<file path="config.mk">
export PLATFORM = asap7
export DESIGN_NAME = instr_fetch_unit
export DESIGN_NICKNAME = d
export VERILOG_FILES = /design/src/rtl/instr_fetch_unit.sv
export SDC_FILE = /design/constraint.sdc
export NUM_CORES = 1
export LEC_CHECK = 0
export BUFFER_PORTS_ARGS = -buffer_cell BUFx2_ASAP7_75t_R
export CORE_ASPECT_RATIO = 1.5
export CORE_UTILIZATION = 55
export CORNER = BC
export CTS_CLUSTER_DIAMETER = 25
export CTS_CLUSTER_SIZE = 16
export DETAILED_ROUTE_END_ITERATION = 7
export GPL_ROUTABILITY_DRIVEN = 0
export MAX_ROUTING_LAYER = M5
export PLACE_DENSITY = 0.81
export SLEW_MARGIN = 10
export SYNTH_ARGS = -nofsm -noshare
export SYNTH_HDL_FRONTEND = slang
export SYNTH_SLANG_ARGS = --single-unit
export TNS_END_PERCENT = 10
</file>
<file path="constraint.sdc">
# times in ps, capacitances in fF
create_clock -name clk -period 260 [get_ports clk]
set_input_delay 39 -clock clk [delete_from_list [all_inputs] [get_ports clk]]
set_output_delay 39 -clock clk [all_outputs]
set_load 2 [all_outputs]
</file>
<file path="src/rtl/instr_fetch_unit.sv">
// Fetch stage: owns the PC, addresses a combinational instruction memory and
// registers a valid/ready packet for decode. Optional halt via `IFETCH_HALT_EN.
module instr_fetch_unit #(
  parameter logic [31:0] RESET_PC   = 32'h0000_0000,
  parameter int          IMEM_WORDS = 64
) (
  input  logic        clk,
  input  logic        rst_n,
  output logic [31:0] imem_addr,
  input  logic [31:0] imem_instr,
  input  logic        redirect_valid,
  input  logic [31:0] redirect_target,
  input  logic        out_ready,
  output logic        out_valid,
  output logic [31:0] out_pc,
  output logic [31:0] out_instr,
  output logic [31:0] out_pc_plus4,
  output logic        fault,
  output logic [31:0] fault_pc,
  output logic        halted,
  output logic [31:0] fetch_count
);

  typedef enum logic [1:0] {S_BOOT, S_RUN, S_HALT, S_FAULT} state_t;

  localparam logic [31:0] PC_LIMIT = 32'(IMEM_WORDS * 4);

  state_t      state_reg, state_next;
  logic [31:0] pc_reg, pc_next;
  logic        valid_reg, valid_next;
  logic [31:0] opc_reg, opc_next;
  logic [31:0] oinstr_reg, oinstr_next;
  logic [31:0] oplus4_reg, oplus4_next;
  logic [31:0] fault_pc_reg, fault_pc_next;
  logic [31:0] count_reg, count_next;
  logic        handshake;
  logic        load;

  assign handshake = valid_reg && out_ready;
  assign load      = !valid_reg || out_ready;

`ifdef IFETCH_HALT_EN
  logic is_system;
  assign is_system = (imem_instr == 32'h0000_0073) || (imem_instr == 32'h0010_0073);
`endif

  always_comb begin
    state_next    = state_reg;
    pc_next       = pc_reg;
    valid_next    = valid_reg;
    opc_next      = opc_reg;
    oinstr_next   = oinstr_reg;
    oplus4_next   = oplus4_reg;
    fault_pc_next = fault_pc_reg;
    count_next    = count_reg + (handshake ? 32'd1 : 32'd0);

    case (state_reg)
      S_BOOT: begin
        pc_next    = RESET_PC;
        state_next = S_RUN;
      end
      S_RUN: begin
        if (redirect_valid && (redirect_target[1:0] != 2'b00)) begin
          state_next    = S_FAULT;
          fault_pc_next = redirect_target;
          valid_next    = 1'b0;
        end else if (redirect_valid) begin
          // Flush: the in-flight packet is dropped unless it handshakes now.
          pc_next    = redirect_target;
          valid_next = 1'b0;
        end else if (load) begin
          if (pc_reg >= PC_LIMIT) begin
            state_next    = S_FAULT;
            fault_pc_next = pc_reg;
            valid_next    = 1'b0;
          end else begin
            opc_next    = pc_reg;
            oinstr_next = imem_instr;
            oplus4_next = pc_reg + 32'd4;
            valid_next  = 1'b1;
            pc_next     = pc_reg + 32'd4;
`ifdef IFETCH_HALT_EN
            if (is_system) state_next = S_HALT;
`endif
          end
        end
      end
      S_HALT: begin
        // Let the last packet drain, never fetch again.
        if (handshake) valid_next = 1'b0;
      end
      S_FAULT: begin
        valid_next = 1'b0;
      end
      default: begin
        state_next = S_BOOT;
      end
    endcase
  end

  always_ff @(posedge clk or negedge rst_n) begin
    if (!rst_n) begin
      state_reg    <= S_BOOT;
      pc_reg       <= RESET_PC;
      valid_reg    <= 1'b0;
      opc_reg      <= 32'd0;
      oinstr_reg   <= 32'd0;
      oplus4_reg   <= 32'd0;
      fault_pc_reg <= 32'd0;
      count_reg    <= 32'd0;
    end else begin
      state_reg    <= state_next;
      pc_reg       <= pc_next;
      valid_reg    <= valid_next;
      opc_reg      <= opc_next;
      oinstr_reg   <= oinstr_next;
      oplus4_reg   <= oplus4_next;
      fault_pc_reg <= fault_pc_next;
      count_reg    <= count_next;
    end
  end

  assign imem_addr    = pc_reg;
  assign out_valid    = valid_reg;
  assign out_pc       = opc_reg;
  assign out_instr    = oinstr_reg;
  assign out_pc_plus4 = oplus4_reg;
  assign fault        = (state_reg == S_FAULT);
  assign fault_pc     = fault_pc_reg;
  assign fetch_count  = count_reg;

`ifdef IFETCH_HALT_EN
  assign halted = (state_reg == S_HALT);
`else
  assign halted = 1'b0;
`endif

endmodule

</file>
==> results of run 1 <==
==> layout by cell type (no fill, tap or decap), types with 7 or more instances in the layout <==
| master | n |
|---|---|
| BUFx2 | 339 |
| INVx1 | 203 |
| DFFASRHQNx1 | 193 |
| TIEHIx1 | 193 |
| AND2x2 | 75 |
| OA21x2 | 59 |
| NAND2x1 | 54 |
| AO21x1 | 51 |
| BUFx3 | 44 |
| NOR2x1 | 39 |
| OA211x2 | 39 |
| AOI21x1 | 32 |
| OR3x1 | 30 |
| XNOR2x2 | 26 |
| OR4x1 | 18 |
| OAI21x1 | 18 |
| AO22x1 | 18 |
| BUFx10 | 16 |
| AO32x1 | 15 |
| OR5x1 | 13 |
| BUFx6f | 9 |
| AND4x1 | 8 |
| OR2x2 | 7 |
| BUFx8 | 7 |
==> power by group through the flow <==
stage	clock, mW	combinational, mW	sequential (mW)
3_5_place_dp	0	0.206	0.845
6_report	0.940	0.234	0.826
2_1_floorplan	0	0.123	0.846
5_1_grt	0.976	0.245	0.827
3_3_place_gp	0	0.205	0.845
4_1_cts	0.946	0.231	0.827
==> per-layer routing <==
| metal | wire, um | vias to the layer above | global-route usage, % |
|---|---|---|---|
| M5 | 202 | 0 | 5.086 |
| M6 | 0 | 0 | - |
| M7 | 0 | - | - |
| M1 | - | 4108 | - |
| M4 | 364 | 189 | 3.522 |
| M3 | 1869 | 814 | 28.71 |
| M2 | 1029 | 6006 | 25.00 |
==> cell families (layout without fill, tap and decap cells) <==
logic type                after synthesis  count (layout)  share of synthesized area (%)
buffers and inverters                 269             624                          9.815
and+or+nand+nor                       255             255                          16.25
AOI/OAI and AO/OA                     249             249                          19.49
DFF                                   193             193                          50.88
xor gates and xnor gates               31              31                          3.498
other                                   2             194                        0.06084
==> critical path: stages, from the launching register on <==
cell,delay (ps)
DFFASRHQNx1,49
AND4x1,31
NAND2x1,14
OR5x2,57
BUFx6f,30
NAND2x1,15
OA21x2,18
==> worst min path at each step <==
stage | from | to | slack (ps) | depth (start not counted)
final | redirect_target[22] | imem_addr[22]$_DFFE_PN0P_ | 5 | 4
after global routing | redirect_target[22] | imem_addr[22]$_DFFE_PN0P_ | 2 | 4
after CTS | redirect_target[6] | imem_addr[6]$_DFFE_PN0P_ | 0.3 | 4
after detailed placement | fault_pc[29]$_DFFE_PN0P_ | fault_pc[29]$_DFFE_PN0P_ | 40 | 1
after global placement | fault_pc[11]$_DFFE_PN0P_ | fault_pc[11]$_DFFE_PN0P_ | 39 | 1
after floorplan | rst_n | fault_pc[0]$_DFFE_PN0P_ | 22 | 0
==> layout make-up <==
| cell class | instances | area, um^2 | area share (%) |
|---|---|---|---|
| Inverter | 203 | 8.879 | 4.763 |
| Sequential cell | 193 | 73.16 | 39.25 |
| Tap cell | 146 | 4.257 | 2.284 |
| Tie cell | 194 | 8.486 | 4.552 |
| Multi-Input combinational cell | 535 | 56.44 | 30.28 |
| Clock buffer | 29 | 5.278 | 2.831 |
| Timing Repair Buffer | 390 | 29.76 | 15.96 |
| Clock inverter | 2 | 0.1458 | 0.07822 |
==> metrics by stage <==
stage               cell area [um^2]  instances  util (%)  hold WS, ps
floorplan                      152.2       1191         -        22.10
global placement               175.4       1585     67.83        39.26
detailed placement             175.4       1585     67.83        39.52
CTS                            186.3       1690     72.02       0.2556
global route                   186.4       1692     72.07        1.739
finish                         186.4       1692     72.07        4.712
==> results.cfg, run 1 <==
[power]
p_seq_share_pct = 41.3
peakVddDrop_uv = 5045
netSwitchingFraction_pct = 26.69
p_leak_nw = 108.6
fin_total_pwr_mw = 2.001
p_int_mw = 1.467
pwr_density_cell_nw_per_um2 = 10730
p_comb_share_pct = 11.7
power_switching_mw = 0.5339
clockPowerShare_pct = 47.0

[place]
portBuffers = 261
dp_hpwl_um = 2614
post-place-ws_ps = 27.70

[logic_synthesis]
syn_area_um2 = 143.8
synth_commonest_cells = INVx1, DFFASRHQNx1, AND2x2
synth_area_leader_cell = DFFASRHQNx1
synth_top_cells_by_area = DFFASRHQNx1, INVx1, AND2x2, OA21x2, NAND2x1
synth_ff_type = DFFASRHQNx1
async_flop_share_pct = 100.0
yosysWarnings = 1
synth_top_area_share_pct = 50.88
yosysMostFrequentCell = INVx1
ys_types = 35
syn_avg_cell_area_um2 = 0.1439
synth_seq_cells = 193
synth_cells = 999
seq_area_frac_synth_pct = 50.88

[grt]
grt_start_max_net_pins = 45
grt_overflow = 0
grt_pass1_wl_um = 5380
grt.total_usage_pct = 16.70
grt_pass1_vias = 10490

[clock_network]
cts_tree = built
cts_buffers = 17
htree_num_levels = 4
clkTransAtPathRegs_ps = 14
ctsHoldBuffers = 74
numClockSinks = 193
clock_path_buffers = 2
cts_resized = 0
cts_setup_buffers = 0
ctsRootBufferMaster = BUFx4
clk_latency_ps = 65

[sta]
fin_crit_ps = 243.3
grt_setup_unrepaired = no
hold_viol = 0
fmax_ghz = 4.110
tightestPinTransition_ps = 93.32
min_period_over_period_pct = 93.57
setup_viol = 0
fin_skew_ps = 4.751
tns_ps = 0
slew_violations = 0
max-slew-margin-rel_pct = 70.84
setup_slack_ps = 16.71

[final_layout]
n_antenna_cell = 0
syn_to_final_growth_pct = 29.64
drive_above_1_share_pct = 41.01
n_fill_cell = 1279
nets = 1602

[detailed_routing]
drt_first_pass_iters = 6
viasPerCell = 6.570
vias = 11120
routedWlPerCell_um = 2.048
ant_nets = 0
drc = 0
drt_iter0_markers = 364
wirelength_um = 3465

[outcome]
outcome = complete, no violations

[min_path]
hold_class = input port to register

[critical_path]
crit_type = register to register
r2r_end = out_instr[9]$_DFFE_PN0P_
cp-start-kind = register
cp.required_ps = 309
critical_path.startpoint = imem_addr[28]$_DFFE_PN0P_
critPathCaptureType = register
worstPathMaxFanout = 32
worst-r2r-setup-slack_ps = 17
setup.worst_path.end = out_instr[9]$_DFFE_PN0P_
worst-r2r-cell-count = 6
cp.arrival_ps = 292
r2r_start = imem_addr[28]$_DFFE_PN0P_

[floorplanning]
dieHeight_um = 21.80
die_w_um = 15.20
io_pins = 263
rows = 73
core-area_um2 = 258.6
die-area_um2 = 331.4
start_util_pct = 55.59

[job]
drv_cap = 0
Note: power is estimated with default switching activity, not from simulation.
==> inputs of run 2 (changes only) <==
--- a/config.mk
+++ b/config.mk
@@ -14,7 +14,7 @@
 export DETAILED_ROUTE_END_ITERATION = 7
 export GPL_ROUTABILITY_DRIVEN = 0
 export MAX_ROUTING_LAYER = M5
-export PLACE_DENSITY = 0.81
+export PLACE_DENSITY = 0.82
 export SLEW_MARGIN = 10
 export SYNTH_ARGS = -nofsm -noshare
 export SYNTH_HDL_FRONTEND = slang
==> constraint.sdc (replaced) <==
# times in ps, capacitances in fF
create_clock -name clk -period 250 [get_ports clk]
set_input_delay 37.5 -clock clk [delete_from_list [all_inputs] [get_ports clk]]
set_output_delay 37.5 -clock clk [all_outputs]
set_load 2 [all_outputs]
==> run 2 against run 1 <==
  * Cell count grew 0.35%
  * Sequential share of layout area is essentially flat
  * Highest routed layer unchanged
  * Final area is essentially flat
  * Utilization grew 0.051 points
  * Largest power group unchanged
  * Non-clock buffer count grew 6
  * First-iteration DRC count shrank 27%
  * Clock power grew 0.6%
  * Critical path depth is the same
==> results.cfg, run 2 (same netlist as run 1, synthesis figures left out) <==
[outcome]
outcome = complete, no violations

[critical_path]
worstPathMaxFanout = 28
cp.arrival_ps = 291
r2r_start = imem_addr[31]$_DFFE_PN0P_
critPathCaptureType = register
cp-start-kind = register
r2r_end = out_instr[8]$_DFFE_PN0P_
crit_type = register to register
cp.required_ps = 299
worst-r2r-setup-slack_ps = 8
worst-r2r-cell-count = 6

[floorplanning]
dieHeight_um = 21.80
start_util_pct = 55.59
rows = 73
die-area_um2 = 331.4
core-area_um2 = 258.6
die_w_um = 15.20
io_pins = 263

[sta]
max-slew-margin-rel_pct = 54.56
hold_viol = 0
setup_viol = 0
setup_slack_ps = 8.035
fin_skew_ps = 4.558
tns_ps = 0
fin_crit_ps = 242.0
tightestPinTransition_ps = 145.4
slew_violations = 0
grt_setup_unrepaired = no
fmax_ghz = 4.133
min_period_over_period_pct = 96.79

[detailed_routing]
viasPerCell = 6.600
drt_first_pass_iters = 4
wl_m4_um = 367
drt-m2-wl_um = 1036
route.m3.wl_um = 1919
wirelength_um = 3530
vias = 11210
drc = 0
routedWlPerCell_um = 2.079
top_layer_used = M5
ant_nets = 0
drt_iter0_markers = 267

[grt]
grt_overflow = 0
grt.total_usage_pct = 17.09
grt_pass1_vias = 10540
grt_pass1_wl_um = 5485
grt_start_max_net_pins = 62

[final_layout]
stdcell_area_um2 = 186.5
syn_to_final_growth_pct = 29.73
nets = 1608
n_antenna_cell = 0
layout.cells.non_filler = 1698
drive_above_1_share_pct = 41.30
n_fill_cell = 1316
final_cell_mix = BUFx2, INVx1, DFFASRHQNx1, TIEHIx1, AND2x2
final_common_cell = BUFx2

[min_path]
min_path_cells = 4
min_from = redirect_target[22]
hold_path_end = imem_addr[22]$_DFFE_PN0P_
hold_class = input port to register

[clock_network]
clk_latency_ps = 64
numClockSinks = 193
clock_path_buffers = 2
clkTransAtPathRegs_ps = 14
htree_num_levels = 4
cts_setup_buffers = 0
cts_tree = built
cts_buffers = 17
ctsRootBufferMaster = BUFx4

[place]
post-place-cells = 1588
placed_area_um2 = 175.5
post-place-ws_ps = 7.665
portBuffers = 261
dp_hpwl_um = 2630

[job]
drv_cap = 0

[power]
fin_total_pwr_mw = 2.053
pwr_density_cell_nw_per_um2 = 11010
peakVddDrop_uv = 5029
p_leak_nw = 108.3
-- run 2: cell types whose count changed in the layout (fill, tap and decap cells not counted) --
cell,previous run,this run
BUFx2,339,341
BUFx3,44,49
BUFx4f,0,1
BUFx6f,9,6
BUFx8,7,4
INVx3,2,1
INVx4,0,4
INVx5,0,1
OR4x1,18,17
OR4x2,0,1
-- run 2: routing by layer --
metal	GRT usage, %	up-vias
M1	-	4119
M2	25.65	6067
M3	29.54	838
M4	2.777	182
M5	5.727	0
M6	-	0
M7	-	-
-- run 2: report_power, final --
group | leakage (nW) | total (mW) | internal, mW | switching (mW)
logic | 81.3 | 0.248 | 0.107 | 0.141
clock network | 4.75 | 0.946 | 0.527 | 0.419
registers | 22.3 | 0.859 | 0.846 | 0.0132
total | 108 | 2.05 | 1.48 | 0.573
-- run 2: what timing repair did --
item / in CTS / in global routing
gates resized for setup: 0 / 2
hold buffers: 77 / 2
endpoints found under the setup margin: 0 / 4
hold endpoints to repair: 74 / 2
-- run 2: area by class of cell --
class                   instances  area (um^2)  share of cell area (%)
flip-flops and latches        193        73.16                   39.22
multi-input cells             535        56.45                   30.26
repair buffers                396        30.09                   16.13
inverters                     203        8.879                   4.760
tie cells                     194        8.486                   4.549
clock buffers                  25        4.680                   2.509
well taps                     146        4.257                   2.282
clock inverters                 6       0.5249                  0.2814
-- run 2: critical path: stages, from the launching register on --
cell	delay, ps
DFFASRHQNx1	51
AND4x1	31
NAND2x1	13
OR5x2	53
BUFx3	37
NAND2x1	16
OA21x2	17
-- run 2: stage by stage --
stage	hold slack, ps	utilization, %
after floorplan	20.60	-
after global placement	39.28	67.87
after detailed placement	39.54	67.87
after CTS	0.1950	72.05
after global routing	1.000	72.12
final	3.696	72.12
-- run 2: worst max-delay path by stage --
stage                         startpoint                         to  depth (start not counted)
2_1_floorplan   fetch_count[2]$_DFF_PN0_  fetch_count[26]$_DFF_PN0_                          7
3_3_place_gp                   out_ready  fetch_count[24]$_DFF_PN0_                          6
3_5_place_dp                   out_ready  fetch_count[24]$_DFF_PN0_                          6
4_1_cts         fetch_count[2]$_DFF_PN0_  fetch_count[26]$_DFF_PN0_                          5
5_1_grt         imem_addr[9]$_DFFE_PN0P_   out_instr[8]$_DFFE_PN0P_                          6
6_report       imem_addr[31]$_DFFE_PN0P_   out_instr[8]$_DFFE_PN0P_                          6
==> inputs of run 3 (changes only) <==
--- a/config.mk
+++ b/config.mk
@@ -13,6 +13,7 @@
 export CTS_CLUSTER_SIZE = 16
 export DETAILED_ROUTE_END_ITERATION = 7
 export GPL_ROUTABILITY_DRIVEN = 0
+export GPL_TIMING_DRIVEN = 0
 export MAX_ROUTING_LAYER = M5
 export PLACE_DENSITY = 0.82
 export SLEW_MARGIN = 10
==> run 3 against run 2 <==
  * Register-to-register slack got worse by 4 ps
  * Via count increased by 0.84%
  * Setup slack got worse by 4.1 ps
  * Cell count increased by 1.2%
  * Maximum frequency decreased by 1.7%
  * Power increased by 1.6%
  * First-iteration DRC count increased by 7.9%
  * Clock-buffer cell count unchanged
  * Clock power increased by 3.1%
  * Critical path type unchanged
  * Critical endpoint is now imem_addr[31]$_DFFE_PN0P_
  * Largest power group unchanged
==> results.cfg, run 3 (same netlist as run 1, synthesis figures left out) <==
[sta]
slew_violations = 0
grt_setup_unrepaired = no
setup_viol = 0
setup_slack_ps = 3.921
tightestPinTransition_ps = 134.3
hold_viol = 0
fmax_ghz = 4.064
hold_ws_ps = 3.640
max-slew-margin-rel_pct = 58.03
fin_crit_ps = 246.1
min_period_over_period_pct = 98.43
fin_skew_ps = 5.173

[critical_path]
critPathCaptureType = register
crit_type = register to register
worstPathMaxFanout = 10
cp.arrival_ps = 295
cp.required_ps = 299
cp-start-kind = register

[power]
peakVddDrop_uv = 5014
p_int_mw = 1.506
clockPowerShare_pct = 46.8
p_seq_share_pct = 41.3
p_leak_nw = 110.6
pwr_density_cell_nw_per_um2 = 11060
p_comb_share_pct = 11.9
power_switching_mw = 0.5789
netSwitchingFraction_pct = 27.76
fin_total_pwr_mw = 2.085

[place]
placed_area_um2 = 176.4
post-place-ws_ps = 3.875
dp_hpwl_um = 2702
post-place-cells = 1600
portBuffers = 260

[grt]
grt_pass1_vias = 10460
grt_start_max_net_pins = 69
grt_pass1_wl_um = 5449
grt_overflow = 0
grt.total_usage_pct = 17.06

[clock_network]
htree_num_levels = 4
ctsRootBufferMaster = BUFx4
cts_tree = built
clock_path_buffers = 2
numClockSinks = 193
clk_latency_ps = 65
clkTransAtPathRegs_ps = 14
cts_buffers = 17

[floorplanning]
die-area_um2 = 331.4
io_pins = 263
dieHeight_um = 21.80
die_w_um = 15.20
rows = 73
core-area_um2 = 258.6
start_util_pct = 55.59

[detailed_routing]
drt_iter0_markers = 288
vias = 11300
viasPerCell = 6.577
wl_m4_um = 404
routedWlPerCell_um = 2.083
drt-m2-wl_um = 1020
wirelength_um = 3578
ant_nets = 0
drc = 0
route.m3.wl_um = 1913
drt_first_pass_iters = 4

[final_layout]
final_cell_mix = BUFx2, INVx1, DFFASRHQNx1, TIEHIx1, AND2x2
nets = 1629
layout.cells.non_filler = 1718
syn_to_final_growth_pct = 31.15
final_common_cell = BUFx2
stdcell_area_um2 = 188.6
n_antenna_cell = 0
drive_above_1_share_pct = 41.92

[outcome]
outcome = complete, no violations

[min_path]
hold_class = input port to register

[job]
drv_cap = 0
run 3: cell count changes in the layout (fill, tap and decap cells not counted), moves of 2 or more:
cell     before  now
BUFx3        49   19
BUFx8         4    1
BUFx12        2    5
INVx4         4    2
BUFx2       341  389
BUFx16f       0    3
run 3: worst max-delay path, cell delays in order (launching register included):
cell	delay, ps
DFFASRHQNx1	61
OR5x1	41
BUFx3	24
OR3x1	22
BUFx2	22
NOR3x1	18
AO32x1	21
AO32x1	18
run 3: final timing paths:
check                                    startpoint                         to  slack, ps  cells past startpoint
max reg2reg                imem_addr[3]$_DFFE_PN0P_  imem_addr[31]$_DFFE_PN0P_          4                      7
min                             redirect_target[17]  imem_addr[17]$_DFFE_PN0P_          4                      3
min in group asynchronous                     rst_n  out_instr[10]$_DFFE_PN0P_         13                      5
max in group asynchronous                     rst_n  imem_addr[28]$_DFFE_PN0P_        133                      7
min reg2reg                fault_pc[31]$_DFFE_PN0P_   fault_pc[31]$_DFFE_PN0P_         39                      1
max                        imem_addr[3]$_DFFE_PN0P_  imem_addr[31]$_DFFE_PN0P_          4                      7
run 3: per-layer routing:
metal	GRT usage, %	up-vias	share of wire [%]
M1	-	4159	-
M2	25.76	6046	29
M3	29.07	886	53
M4	2.801	209	11
M5	6.077	0	6.7
M6	-	0	0
M7	-	-	0
run 3: layout make-up:
class	count	area, um^2
Fill cell	1316	70.06
Tie cell	194	8.486
Timing Repair Buffer	351	26.54
Sequential cell	193	73.16
Multi-Input combinational cell	535	56.42
Inverter	203	8.879
Clock buffer	25	4.855
Clock inverter	5	0.4520
Buffer	66	5.526
Tap cell	146	4.257
run 3: through the flow:
stage / TNS (ps) / util, %
2_1_floorplan: 0 / -
3_3_place_gp: -4070 / 67.82
3_5_place_dp: 0 / 68.21
4_1_cts: 0 / 72.46
5_1_grt: 0 / 72.91
6_report: 0 / 72.91
run 3: what timing repair did:
action,4_1_cts,5_1_grt
pin swaps,0,1
resized for setup,0,6
endpoints found under the setup margin,3,18
setup buffers,1,10
hold buffers,77,0
endpoints found under the hold margin,106,0
run 3: power by group through the flow:
stage               sequential, mW  combinational (mW)  clock (mW)
global placement             0.891               0.208           0
detailed placement           0.882               0.216           0
floorplan                    0.880               0.128           0
CTS                          0.862               0.243       0.980
finish                       0.862               0.248       0.975
global route                 0.862               0.260        1.01
